<file path="src/rtl/seg_pkg.sv">
// Shared definitions for the seven-segment scan controller: digit count,
// dark-pin constants, scan FSM states and the displayed-value record.
package seg_pkg;

  localparam int         NUM_DIGITS = 4;
  localparam logic [6:0] SEG_OFF    = 7'b1111111;
  localparam logic [3:0] AN_OFF     = 4'b1111;

  typedef enum logic [1:0] {
    OFF,
    BLANK,
    SHOW
  } scan_state_e;

  typedef struct packed {
    logic [15:0] digits;
    logic [3:0]  dp;
    logic        lz_en;
  } disp_t;

  // Selects BCD nibble idx from a packed 4-digit value.
  function automatic logic [3:0] bcd_field(input logic [15:0] value,
                                           input logic [1:0]  idx);
    return value[{idx, 2'b00} +: 4];
  endfunction

endpackage

</file>
<file path="src/rtl/bcd_7seg.sv">
// BCD to seven-segment decoder, active-low segments {g,f,e,d,c,b,a}.
// Non-decimal codes decode to an unlit digit.
module bcd_7seg (
  input  logic [3:0] bcd,
  output logic [6:0] seg
);

  always_comb begin
    case (bcd)
      4'd0:    seg = 7'b1000000;
      4'd1:    seg = 7'b1111001;
      4'd2:    seg = 7'b0100100;
      4'd3:    seg = 7'b0110000;
      4'd4:    seg = 7'b0011001;
      4'd5:    seg = 7'b0010010;
      4'd6:    seg = 7'b0000010;
      4'd7:    seg = 7'b1111000;
      4'd8:    seg = 7'b0000000;
      4'd9:    seg = 7'b0010000;
      default: seg = 7'b1111111;
    endcase
  end

endmodule

</file>
<file path="src/rtl/seg_scan_ctrl.sv">
// Four-digit common-anode display scanner with per-slot blanking gap and
// frame-aligned (tear-free) value updates. All pin outputs are registered.
module seg_scan_ctrl
  import seg_pkg::*;
#(
  parameter int REFRESH_DIV = 50000,
  parameter int BLANK_CYC   = 1000
) (
  input  logic        clk,
  input  logic        rst_n,
  input  logic        en,
  input  logic        load,
  input  logic [15:0] digits,
  input  logic [3:0]  dp_in,
  input  logic        lz_en,
  output logic [3:0]  an,
  output logic [6:0]  seg,
  output logic        dp,
  output logic        frame_tick
);

  localparam int CNT_W = $clog2(REFRESH_DIV);
  typedef logic [CNT_W-1:0] cnt_t;

  localparam cnt_t       BLANK_LAST = cnt_t'(BLANK_CYC - 1);
  localparam cnt_t       SLOT_LAST  = cnt_t'(REFRESH_DIV - 1);
  localparam logic [1:0] IDX_LAST   = 2'(NUM_DIGITS - 1);

  scan_state_e state, state_nx;
  cnt_t        cnt, cnt_nx;
  logic [1:0]  idx, idx_nx;
  disp_t       shadow, active;
  logic        copy, wrap, tick_pend;

  logic [3:0]  digit_sel;
  logic [6:0]  dec_seg;
  logic        lz_blank;
  logic [3:0]  an_nx;
  logic [6:0]  seg_nx;
  logic        dp_nx;

  // NOTE: every signal gets a default before the case so no path leaves a
  // value unassigned, which would otherwise infer a latch.
  always_comb begin
    state_nx = state;
    cnt_nx   = cnt;
    idx_nx   = idx;
    copy     = 1'b0;
    wrap     = 1'b0;
    if (!en) begin
      state_nx = OFF;
      cnt_nx   = '0;
      idx_nx   = '0;
    end else begin
      case (state)
        OFF: begin
          state_nx = BLANK;
          cnt_nx   = '0;
          idx_nx   = '0;
          copy     = 1'b1;
        end
        BLANK: begin
          cnt_nx = cnt + cnt_t'(1);
          if (cnt == BLANK_LAST) state_nx = SHOW;
        end
        SHOW: begin
          if (cnt == SLOT_LAST) begin
            cnt_nx   = '0;
            idx_nx   = idx + 2'd1;
            state_nx = BLANK;
            if (idx == IDX_LAST) begin
              copy = 1'b1;
              wrap = 1'b1;
            end
          end else begin
            cnt_nx = cnt + cnt_t'(1);
          end
        end
        default: state_nx = OFF;
      endcase
    end
  end

  assign digit_sel = bcd_field(active.digits, idx);

  bcd_7seg u_dec (
    .bcd (digit_sel),
    .seg (dec_seg)
  );

  // A digit is a leading zero when it and every more-significant digit are 0.
  assign lz_blank = active.lz_en && (idx != 2'd0) &&
                    ((active.digits >> {idx, 2'b00}) == 16'h0000);

  always_comb begin
    an_nx  = AN_OFF;
    seg_nx = SEG_OFF;
    dp_nx  = 1'b1;
    if (en && state == SHOW) begin
      an_nx  = ~(4'b0001 << idx);
      seg_nx = lz_blank ? SEG_OFF : dec_seg;
      dp_nx  = ~active.dp[idx];
    end
  end

  // NOTE: sequential state uses non-blocking assignments so every register
  // samples pre-edge values; this is what makes a same-edge load land in
  // shadow while active still takes the old shadow.
  always_ff @(posedge clk or negedge rst_n) begin
    if (!rst_n) begin
      state  <= OFF;
      cnt    <= '0;
      idx    <= '0;
      shadow <= '0;
      active <= '0;
    end else begin
      state <= state_nx;
      cnt   <= cnt_nx;
      idx   <= idx_nx;
      if (load) shadow <= '{digits: digits, dp: dp_in, lz_en: lz_en};
      if (copy) active <= shadow;
    end
  end

  // tick_pend delays the wrap so frame_tick meets digit 0's first dark cycle on the pins.
  always_ff @(posedge clk or negedge rst_n) begin
    if (!rst_n) begin
      an         <= AN_OFF;
      seg        <= SEG_OFF;
      dp         <= 1'b1;
      frame_tick <= 1'b0;
      tick_pend  <= 1'b0;
    end else begin
      an         <= an_nx;
      seg        <= seg_nx;
      dp         <= dp_nx;
      tick_pend  <= wrap;
      frame_tick <= en & tick_pend;
    end
  end

endmodule

</file>
<file path="config.mk">
export PLATFORM = asap7
export DESIGN_NAME = seg_scan_ctrl
export DESIGN_NICKNAME = d
export VERILOG_FILES = /design/src/rtl/seg_pkg.sv /design/src/rtl/bcd_7seg.sv /design/src/rtl/seg_scan_ctrl.sv
export SDC_FILE = /design/constraint.sdc
export NUM_CORES = 1
export LEC_CHECK = 0
export BUFFER_PORTS_ARGS = -buffer_cell BUFx4_ASAP7_75t_R
export CORE_ASPECT_RATIO = 0.9
export CORE_MARGIN = 1
export CORE_UTILIZATION = 30
export CORNER = BC
export DETAILED_ROUTE_END_ITERATION = 8
export PLACE_DENSITY = 0.56
export SLEW_MARGIN = 20
export SYNTH_ARGS = -nofsm -noshare
export SYNTH_HDL_FRONTEND = slang
export SYNTH_SLANG_ARGS = --single-unit
</file>
<file path="constraint.sdc">
# times in ps, capacitances in fF
create_clock -name clk -period 350 [get_ports clk]
set_clock_uncertainty 20 [all_clocks]
set_input_delay 17.5 -clock clk [delete_from_list [all_inputs] [get_ports clk]]
set_output_delay 17.5 -clock clk [all_outputs]
set_load 1 [all_outputs]
</file>
==> results of run 1 <==
==> layout make-up <==
cell class	count	area, um^2	area share, %
clock buffers	11	1.33	1.82
clock inverters	5	0.408	0.559
inverters	25	1.17	1.60
multi-input cells	226	24.6	33.6
flip-flops and latches	76	28.8	39.4
well taps	94	2.74	3.75
tie cells	76	3.32	4.55
repair buffers	132	10.7	14.7
==> repair_timing <==
item,in CTS,in global routing
hold buffers,90,2
resized for setup,0,0
endpoints found under the hold margin,91,2
setup buffers,0,0
==> how the worst min path moves through the flow <==
stage,start,end,slack (ps),cells past startpoint
2_1_floorplan,rst_n,an[0],-28,0
3_3_place_gp,dp_in[1],shadow[2],17,2
3_5_place_dp,dp_in[3],shadow[4],17,2
4_1_cts,digits[5],shadow[10],0.02,5
5_1_grt,digits[1],shadow[6],1,5
6_report,digits[1],shadow[6],3,5
==> cells in the mapped netlist, types with 2 or more instances <==
cell type    number
AND5x1            2
OAI22x1           2
OR3x1            15
AOI211x1          5
NOR2x1           29
AND2x2           16
AND4x1            7
NAND2x1          14
AOI21x1          23
AND3x1           32
AO31x2            2
DFFASRHQNx1      76
XOR2x2            2
AND5x2            2
OR4x1             3
OA211x2          10
XNOR2x2           3
BUFx2            12
BUFx3             4
AO211x2           8
OR2x2             4
OAI21x1          10
AO21x1           27
AND2x4            2
OR5x1             2
INVx1            23
BUFx6f            2
==> power by group through the flow <==
stage	clock, uW	combinational [uW]	sequential, uW
final	223	124	298
after global routing	237	131	300
after CTS	227	123	299
after detailed placement	0	98.2	305
after global placement	0	97.8	305
after floorplan	0	78.7	301
==> flip-flops by register name (all words and copies together), names as in the netlist <==
name,cells
cnt,16
active,21
shadow,21
an,4
frame_tick,1
idx,2
tick_pend,1
seg,7
dp,1
state,2
==> cell usage in the layout (no fill, tap or decap), types with 2 or more instances in the layout <==
master / n
AND2x2: 16
AND2x4: 2
AND3x1: 32
AND4x1: 7
AND5x1: 2
AND5x2: 2
AO211x2: 8
AO21x1: 27
AO31x2: 2
AOI211x1: 5
AOI21x1: 23
BUFx2: 92
BUFx3: 3
BUFx4: 46
DFFASRHQNx1: 76
INVx1: 23
INVx3: 4
INVx4: 2
NAND2x1: 14
NOR2x1: 29
OA211x2: 10
OAI21x1: 10
OAI22x1: 2
OR2x2: 4
OR3x1: 15
OR4x1: 3
OR5x1: 2
TIEHIx1: 76
XNOR2x2: 3
XOR2x2: 2
==> worst max-delay path: cells and delay by family, from the launching register on <==
| kind | cells | cell delay, ps |
|---|---|---|
| AO/OA/AOI/OAI | 2 | 57 |
| buffers and inverters | 1 | 33 |
| flip-flops | 1 | 83 |
| AND/OR/NAND/NOR | 2 | 63 |
==> cell families after synthesis <==
| group | count (synthesis) |
|---|---|
| DFF | 76 |
| AOI/OAI and AO/OA | 90 |
| xor gates and xnor gates | 5 |
| other | 1 |
| and+or+nand+nor | 130 |
| adders and majority gates | 1 |
| buffers and inverters | 44 |
==> layer usage <==
| metal | wire length, um | global-route usage (%) |
|---|---|---|
| M5 | 16 | 1.33 |
| M2 | 460 | 13.4 |
| M7 | 0 | 0 |
| M6 | 0 | 0 |
| M4 | 77 | 2.20 |
| M3 | 433 | 8.93 |
==> per-stage QoR <==
stage | total power [uW] | setup slack [ps] | utilization, % | std cells | instance area [um^2]
after floorplan | 379 | 123 | - | 422 | 59.6
after global placement | 403 | 91.1 | 35.3 | 537 | 64.6
after detailed placement | 404 | 88.6 | 35.3 | 537 | 64.6
after CTS | 649 | 84.8 | 39.9 | 643 | 72.9
after global routing | 668 | 74.4 | 39.9 | 645 | 73.1
final | 645 | 81.7 | 39.9 | 645 | 73.1
==> results.md, run 1 <==
* First-pass GRT wire length at 1680 um
* Slowest CP cell: DFFASRHQNx1
* Critical Path Most Common Cell: OR4x1
* Syn_area_per_cell at 0.162 um^2
* Share of cells above drive strength 1 at 37.0%
* Sw Ratio at 31.5%
* Int Power at 442 uW
* Critical Path End Type: register
* Yosys cell types at 37
* Reg2reg start: idx[0]
* Min Clock Period, post-route at 268 ps
* Pre-antenna DRT Iters at 4
* Post-Syn Instances at 347
* Tightest Hold Check Type: input pin to register
* Register area share after synthesis at 51.1%
* Post-route ant nets at 0
* Antenna cell count at 0
* Switching pwr at 203 uW
* Critical path class: register to register
* Chip Height at 15.0 um
* Max-slew headroom at 29.9%
* Most area-consuming cells after synthesis: DFFASRHQNx1 (51%), AND3x1 (5.0%), AOI21x1 (4.8%)
* # setup viols final at 0
* Clock power share at 34.6%
* Async SR Flop Fraction at 100%
* Number of global-route vias before repair at 3492
* RSZ-0062 raised after global routing: no
* CP Cell Sequence: INVx4, AOI211x1, OR4x1, AO21x2, OR4x1
* Reg2Reg Depth at 5
* Max IR drop VDD at 2.68 mV
* Hold slack at 2.89 ps
* Largest net degree at the start of global routing at 62
* Crit path launch: idx[0]
* Ports at 38
* Top FF cell, synth: DFFASRHQNx1
* Simple-Gate Fraction of Synth Area at 21.8%
* Max-Cap Viols at 0
* Outcome: complete, no violations
* Mapped Area at 56.4 um^2
* CTS Buf Count at 9
* CP required at 373 ps
* Post-synth top area share at 51.1%
* Die Footprint at 247 um^2
* Htree depth at 3
* Main combinational cell family by area after synthesis: simple AND/OR/NAND/NOR gates
* # fillers at 894
* Final cycle utilization of the critical path at 76.7%
* Worst-Skew Late Latency at 48 ps
* Final hold violation count at 0
* # DRC at 0
* GRT Total Usage at 5.22%
* PortBufs at 37
* Register bit count reported by yosys at 76
* Vias per cell at 5.87
* Gpl congestion at 0.534
* CTS sink cnt at 76
* Die width at 16.4 um
* Complex-gate fraction of the synthesized area at 20.1%
* Synthesis-to-finish area growth at 29.7%
* Comb pwr share at 19.2%
* Area leader, netlist: DFFASRHQNx1
* Post-synthesis xor/xnor area fraction at 1.42%
* Crit start category: register
* Setup TNS at 0 ps
* Worst EP arrival at 291 ps
* Worst-path fanout max at 16
* YS warnings at 1
* Crit path to: seg[3]
* Worst-Margin Slew at 224 ps
* GR Overflow Total at 0
* Reg-to-Reg End: seg[3]
* DRT Wirelength at 988 um
* P_leak at 0.0352 uW
* CTS tree: done
* Drt wl/cell at 1.53 um
* Flop2flop setup slack at 82 ps
* Clock slew at reported path FFs at 18 ps
* CP max stage delay at 83 ps
* Final net count at 571
* PwrDens at 8830 nW/um^2
* FMAX at 3730 MHz
* Via count at 3783
* Core Region at 183 um^2
* Adder-Cell Fraction of Synth Area at 0.233%
* Clock root buffer: BUFx4
* Post-detail-place hpwl at 659 um
* Drt first-iter violations at 121
* FP Rows at 47
* Slew Viols, Final at 0
* Starting Density at 30.8%
* Sequential share of power at 46.2%
* Max Root-Sink Buffers at 2
Power figures use the tool's default switching activity.
==> inputs of run 2 (changes only) <==
Settings changed: ABC_AREA set to 1.
Clock period 350 ps to 264 ps, I/O delays scaled along.
==> run 2 against run 1 <==
Against the previous run:
- cell count increased by 27%
- sequential power up 84%
- maximum frequency up 18%
- critical path depth is 4 higher
- combinational power increased to 6.7 times the previous value
==> results.md, run 2 <==
* Postcts setup bufs at 0 (unchanged)
* Syn_area_per_cell at 0.134 um^2 (-17%)
* Via count at 4278 (+13%)
* Worst Hold Depth at 4 (-1)
* Post-detail-place hpwl at 775 um (+18%)
* Post-route ant nets at 0 (unchanged)
* First-pass GRT wire length at 1900 um (+14%)
* # DRC at 0 (unchanged)
* Max-slew headroom at 75.9% (+46 points)
* Post-Syn Instances at 478 (+38%)
* Htree depth at 3 (unchanged)
* Critical path class: register to register
* Reg2Reg Depth at 9 (+4)
* Outcome: complete, no violations
* CTS Buf Count at 9 (unchanged)
* Starting Density at 30.3% (-0.49 points)
* Critical Path End Type: register
* DRT Wirelength at 1110 um (+12%)
* PwrDens at 19800 nW/um^2 (+120%)
* Most frequent cells in the layout: BUFx2 (117), NAND2x1 (103), INVx1 (79)
* Core Region at 212 um^2 (+16%)
* Min Clock Period, post-route at 228 ps (-40.7 ps)
* Worst-Skew Late Latency at 50 ps (+2 ps)
* Complex-gate fraction of the synthesized area at 13.2% (-6.9 points)
* Antenna cell count at 0 (unchanged)
* Main combinational cell family by area after synthesis: simple AND/OR/NAND/NOR gates
* Final net count at 734 (+29%)
* Clock root buffer: BUFx4
* M3 WL at 536 um (+24%)
* Commonest cells in the netlist: NAND2x1 (103), INVx1 (79), DFFASRHQNx1 (76)
* Ports at 38 (unchanged)
* Worst EP arrival at 243 ps (-48 ps)
* Tightest Hold Check Type: input pin to register
* Die Footprint at 277 um^2 (+12%)
* Post-synthesis xor/xnor area fraction at 0% (-1.4 points)
* Chip Height at 15.9 um (+5.9%)
* CTS tree: done
* Drt first-iter violations at 97 (-20%)
* YS warnings at 1 (unchanged)
* Synthesis-to-finish area growth at 31.1%
* GR Overflow Total at 0 (unchanged)
* Share of cells above drive strength 1 at 30.3% (-6.8 points)
* Worst-Margin Slew at 77.0 ps (-147 ps)
* M2 WL at 488 um (+6.1%)
* RSZ-0062 raised after global routing: no
* Setup TNS at 0 ps (unchanged)
* FMAX at 4390 MHz (+18%)
* Worst-path fanout max at 21 (+5)
* Crit start category: register
* Drt wl/cell at 1.36 um (-11%)
* CP required at 279 ps (-94 ps)
* Adder-Cell Fraction of Synth Area at 0% (-0.23 points)
* Simple-Gate Fraction of Synth Area at 31.8% (+10 points)
* Die width at 17.4 um (+5.9%)
* Clock slew at reported path FFs at 22 ps (+4 ps)
* Dominant cell by count in the synthesized netlist: NAND2x1
* Largest net degree at the start of global routing at 68 (+9.7%)
* Post-synth top area share at 44.8% (-6.3 points)
* CTS sink cnt at 76 (unchanged)
* Commonest non-fill, non-tap cell in the layout: BUFx2
* Top FF cell, synth: DFFASRHQNx1
* Yosys cell types at 32 (-14%)
* Max-Cap Viols at 0 (unchanged)
* FP Rows at 51 (+8.5%)
* Pre-antenna DRT Iters at 2 (-2)
* P_leak at 0.0420 uW (+20%)
* Top Registers: active: 21 flops, shadow: 21 flops, cnt: 16 flops
* Mapped Area at 64.2 um^2 (+14%)
* Register bit count reported by yosys at 76 (unchanged)
* # setup viols final at 0 (unchanged)
* PortBufs at 37 (unchanged)
* Number of global-route vias before repair at 4274 (+22%)
* Register area share after synthesis at 44.8% (-6.3 points)
* Most area-consuming cells after synthesis: DFFASRHQNx1 (45%), NAND2x1 (14%), NOR2x1 (8.6%)
* Final hold violation count at 0 (unchanged)
* Async SR Flop Fraction at 100% (unchanged)
* Area leader, netlist: DFFASRHQNx1
* Max IR drop VDD at 4.85 mV (+81%)
* Slew Viols, Final at 0 (unchanged)
* Gpl congestion at 0.576 (+7.9%)
* Max Root-Sink Buffers at 2 (unchanged)
* M4 Wirelength at 65 um (-16%)
* GRT Total Usage at 5.27% (+0.046 points)
* Highest routed layer: M5
* Final cycle utilization of the critical path at 86.2% (+9.6 points)
* Vias per cell at 5.24 (-11%)
* Post-Route Utilization at 39.7% (-0.20 points)
## run 2: cell count changes after synthesis, sizes merged, moves of 15 or more
cell   delta
NAND2    +95
INV      +60
NOR2     +40
OAI21    +25
AND3     -17
OR3      -15
## run 2: cell families after synthesis
kind of cell / Yosys count
AOI/OAI and AO/OA: 78
other: 1
DFF: 76
and+or+nand+nor: 219
buffers and inverters: 104
## run 2: critical path: stages, from the launching register on
cell and delay (ps):
DFFASRHQNx1 52, NOR2x1 18, NAND2x1 17, NOR2x1 17
INVx1 10, NOR2x1 13, AOI21x1 12, BUFx6f 22
OAI21x1 13, NAND2x1 10
## run 2: worst paths after layout
check	startpoint	endpoint	slack, ps
setup / recovery	cnt[8]	active[12]	36
hold / removal	load	shadow[12]	9
setup reg to reg	cnt[8]	active[12]	36
hold reg to reg	active[3]	active[3]	24
max in group asynchronous	rst_n	shadow[7]	109
min in group asynchronous	rst_n	dp	10
## run 2: area by class of cell
cell class	count	area, um^2
fillers	1052	128
multi-input cells	297	28.9
flip-flops and latches	76	28.8
repair buffers	163	13.8
inverters	86	4.53
tie cells	76	3.32
well taps	102	2.97
clock buffers	10	1.09
clock inverters	6	0.773
## run 2: per-stage QoR
stage / hold WS [ps] / total power (uW) / setup slack (ps) / std cells / area, um^2
after global placement: 12.6 / 1340 / 44.7 / 681 / 73.2
after global routing: 7.46 / 1740 / 28.7 / 816 / 84.2
after floorplan: -32.6 / 1260 / 47.4 / 553 / 67.5
after detailed placement: 12.8 / 1350 / 42.5 / 681 / 73.2
final: 8.87 / 1670 / 36.3 / 816 / 84.2
after CTS: 7.15 / 1680 / 38.2 / 814 / 83.6
## run 2: layer usage
metal	track usage, %	vias to the layer above
M3	10.6	114
M5	1.31	0
M2	11.8	2317
M1	-	1830
M6	0	0
M7	0	-
M4	1.96	17
## run 2: where the power goes
part | switching, uW | internal [uW] | total, uW
Sequential | 74.9 | 473 | 548
Clock | 171 | 115 | 287
Combinational | 523 | 313 | 836
Total | 769 | 901 | 1670
## run 2: timing repair
action | 4_1_cts | 5_1_grt
hold endpoints to repair | 103 | 0
hold buffers | 117 | 0
resized for setup | 0 | 0
==> inputs of run 3 (changes only) <==
Settings changed: RECOVER_POWER set to 50.
==> run 3 against run 2 <==
Against the previous run:
- maximum frequency is 0.42% lower
- worst hold slack hardly changed
- cell count stayed put
- sequential power hardly changed
- core utilization is 0.24 points lower
- clock power hardly changed
- critical path depth stayed put
- non-clock buffer count stayed put
- count of clock-buffer cells in the layout stayed put
- first-iteration DRC count is 8.2% higher
==> results.md, run 3 (synthesis results as in run 2) <==
* # setup viols final at 0 (unchanged)
* CTS sink cnt at 76 (unchanged)
* Crit path launch: cnt[8]
* Critical Path End Type: register
* Crit start category: register
* CTS tree: done
* Final net count at 734 (unchanged)
* Chip Height at 15.9 um (unchanged)
* # fillers at 1054 (+0.19%)
* Hold worst-path end: shadow[12]
* Worst-path fanout max at 21 (unchanged)
* FMAX at 4370 MHz (-0.42%)
* Reg-to-Reg End: active[12]
* Commonest non-fill, non-tap cell in the layout: BUFx2
* M4 Wirelength at 63 um (-3.1%)
* Hold_buf cts at 117 (unchanged)
* Critical path class: register to register
* Largest net degree at the start of global routing at 68 (unchanged)
* Reg2reg start: cnt[8]
* CP required at 279 ps (about the same)
* Slew Viols, Final at 0 (unchanged)
* Min Clock Period, post-route at 229 ps (+0.953 ps)
* PwrDens at 19900 nW/um^2 (+0.48%)
* Post-route ant nets at 0 (unchanged)
* Worst-Skew Late Latency at 50 ps (about the same)
* Antenna cell count at 0 (unchanged)
* Synthesis-to-finish area growth at 30.3%
* Core Region at 212 um^2 (unchanged)
* CTS Buf Count at 9 (unchanged)
* Final hold violation count at 0 (unchanged)
* Ports at 38 (unchanged)
* Pre-antenna DRT Iters at 2 (unchanged)
* Outcome: complete, no violations
* Max Root-Sink Buffers at 2 (unchanged)
* Die Footprint at 277 um^2 (unchanged)
* FF/Latch Area at 28.8 um^2 (unchanged)
* Top Registers: active: 21 flops, shadow: 21 flops, cnt: 16 flops
* First-pass GRT wire length at 1900 um (unchanged)
* Worst-Margin Slew at 99.8 ps (+22.8 ps)
* Worst Hold Depth at 4 (unchanged)
* Area of the multi-input gates at 28.9 um^2 (unchanged)
* Post-Route Utilization at 39.5% (-0.24 points)
* Hold Crit Start: load
* Die width at 17.4 um (unchanged)
* Post-detail-place hpwl at 775 um (unchanged)
* Clock slew at reported path FFs at 22 ps (about the same)
* PortBufs at 37 (unchanged)
* CTS resizes at 0 (unchanged)
* Most frequent cells in the layout: BUFx2 (120), NAND2x1 (103), INVx1 (79)
* GR Overflow Total at 0 (unchanged)
* # DRC at 0 (unchanged)
* Number of global-route vias before repair at 4274 (unchanged)
* Max-slew headroom at 68.8% (-7.1 points)
* Worst EP arrival at 244 ps (about the same)
* Setup TNS at 0 ps (unchanged)
* Via count at 4304 (+0.61%)
* Postcts setup bufs at 0 (unchanged)
* Share of cells above drive strength 1 at 30.3% (unchanged)
* RSZ-0062 raised after global routing: no
* DRT Wirelength at 1120 um (+0.36%)
* Drt first-iter violations at 105 (+8.2%)
* Gpl congestion at 0.576 (unchanged)
* Starting Density at 30.3% (unchanged)
* Max-Cap Viols at 0 (unchanged)
* Drt wl/cell at 1.37 um (+0.36%)
* P_leak at 0.0414 uW (-1.4%)
* GRT Total Usage at 5.27% (unchanged)
* Max IR drop VDD at 4.86 mV (+0.11%)
* Htree depth at 3 (unchanged)
* M3 WL at 538 um (+0.37%)
* Clock root buffer: BUFx4
* Final cycle utilization of the critical path at 86.6% (+0.36 points)
* Tightest Hold Check Type: input pin to register
* Flop2flop setup slack at 35 ps (about the same)
* M2 WL at 492 um (+0.82%)
* FP Rows at 51 (unchanged)
* Reg2Reg Depth at 9 (unchanged)
* Vias per cell at 5.27 (+0.61%)
[run 3: cell types whose count changed in the layout (fill, tap and decap cells not counted)]
cell / before / now
BUFx2: 117 / 120
BUFx16f: 2 / 0
BUFx3: 3 / 2
[run 3: per-stage QoR]
| step | hold WS, ps | area [um^2] | std cells | worst slack [ps] | total power, uW |
|---|---|---|---|---|---|
| final | 8.88 | 83.7 | 816 | 35.4 | 1670 |
| after global routing | 7.27 | 83.7 | 816 | 28.7 | 1740 |
| after CTS | 7.15 | 83.6 | 814 | 38.2 | 1680 |
| after detailed placement | 12.8 | 73.2 | 681 | 42.5 | 1350 |
| after global placement | 12.6 | 73.2 | 681 | 44.7 | 1340 |
| after floorplan | -32.6 | 67.5 | 553 | 47.4 | 1260 |
[run 3: worst max path at each step]
| stage | to | slack [ps] | cells past startpoint |
|---|---|---|---|
| final | active[12] | 35 | 9 |
| after global routing | active[0] | 29 | 8 |
| after CTS | seg[3] | 38 | 9 |
| after detailed placement | seg[3] | 43 | 9 |
| after global placement | active[19] | 45 | 9 |
| after floorplan | cnt[5] | 47 | 8 |
[run 3: routing by layer]
| metal | GRT usage (%) | vias up | share of wire, % |
|---|---|---|---|
| M5 | 1.31 | 0 | 1.8 |
| M6 | 0 | 0 | 0 |
| M1 | - | 1830 | - |
| M3 | 10.6 | 109 | 48 |
| M7 | 0 | - | 0 |
| M4 | 1.96 | 17 | 5.7 |
| M2 | 11.8 | 2348 | 44 |
[run 3: critical path: stages (launching register included)]
cell and delay (ps):
DFFASRHQNx1 52, NOR2x1 18, NAND2x1 17, NOR2x1 17, INVx1 10, NOR2x1 13, AOI21x1 12, BUFx6f 21
OAI21x1 13, NAND2x1 10
[run 3: area by class of cell]
cell class	instances	share of cell area (%)
Clock buffer	10	1.31
Sequential cell	76	34.4
Inverter	86	5.42
Clock inverter	6	0.923
Tap cell	102	3.55
Multi-Input combinational cell	297	34.5
Timing Repair Buffer	163	15.9
Tie cell	76	3.97
[run 3: power breakdown]
part	total [uW]	leakage (uW)	switching [uW]	internal [uW]
registers	548	0.00859	75.0	473
clock network	287	0.00127	172	115
logic	833	0.0316	523	310
total	1670	0.0414	770	898
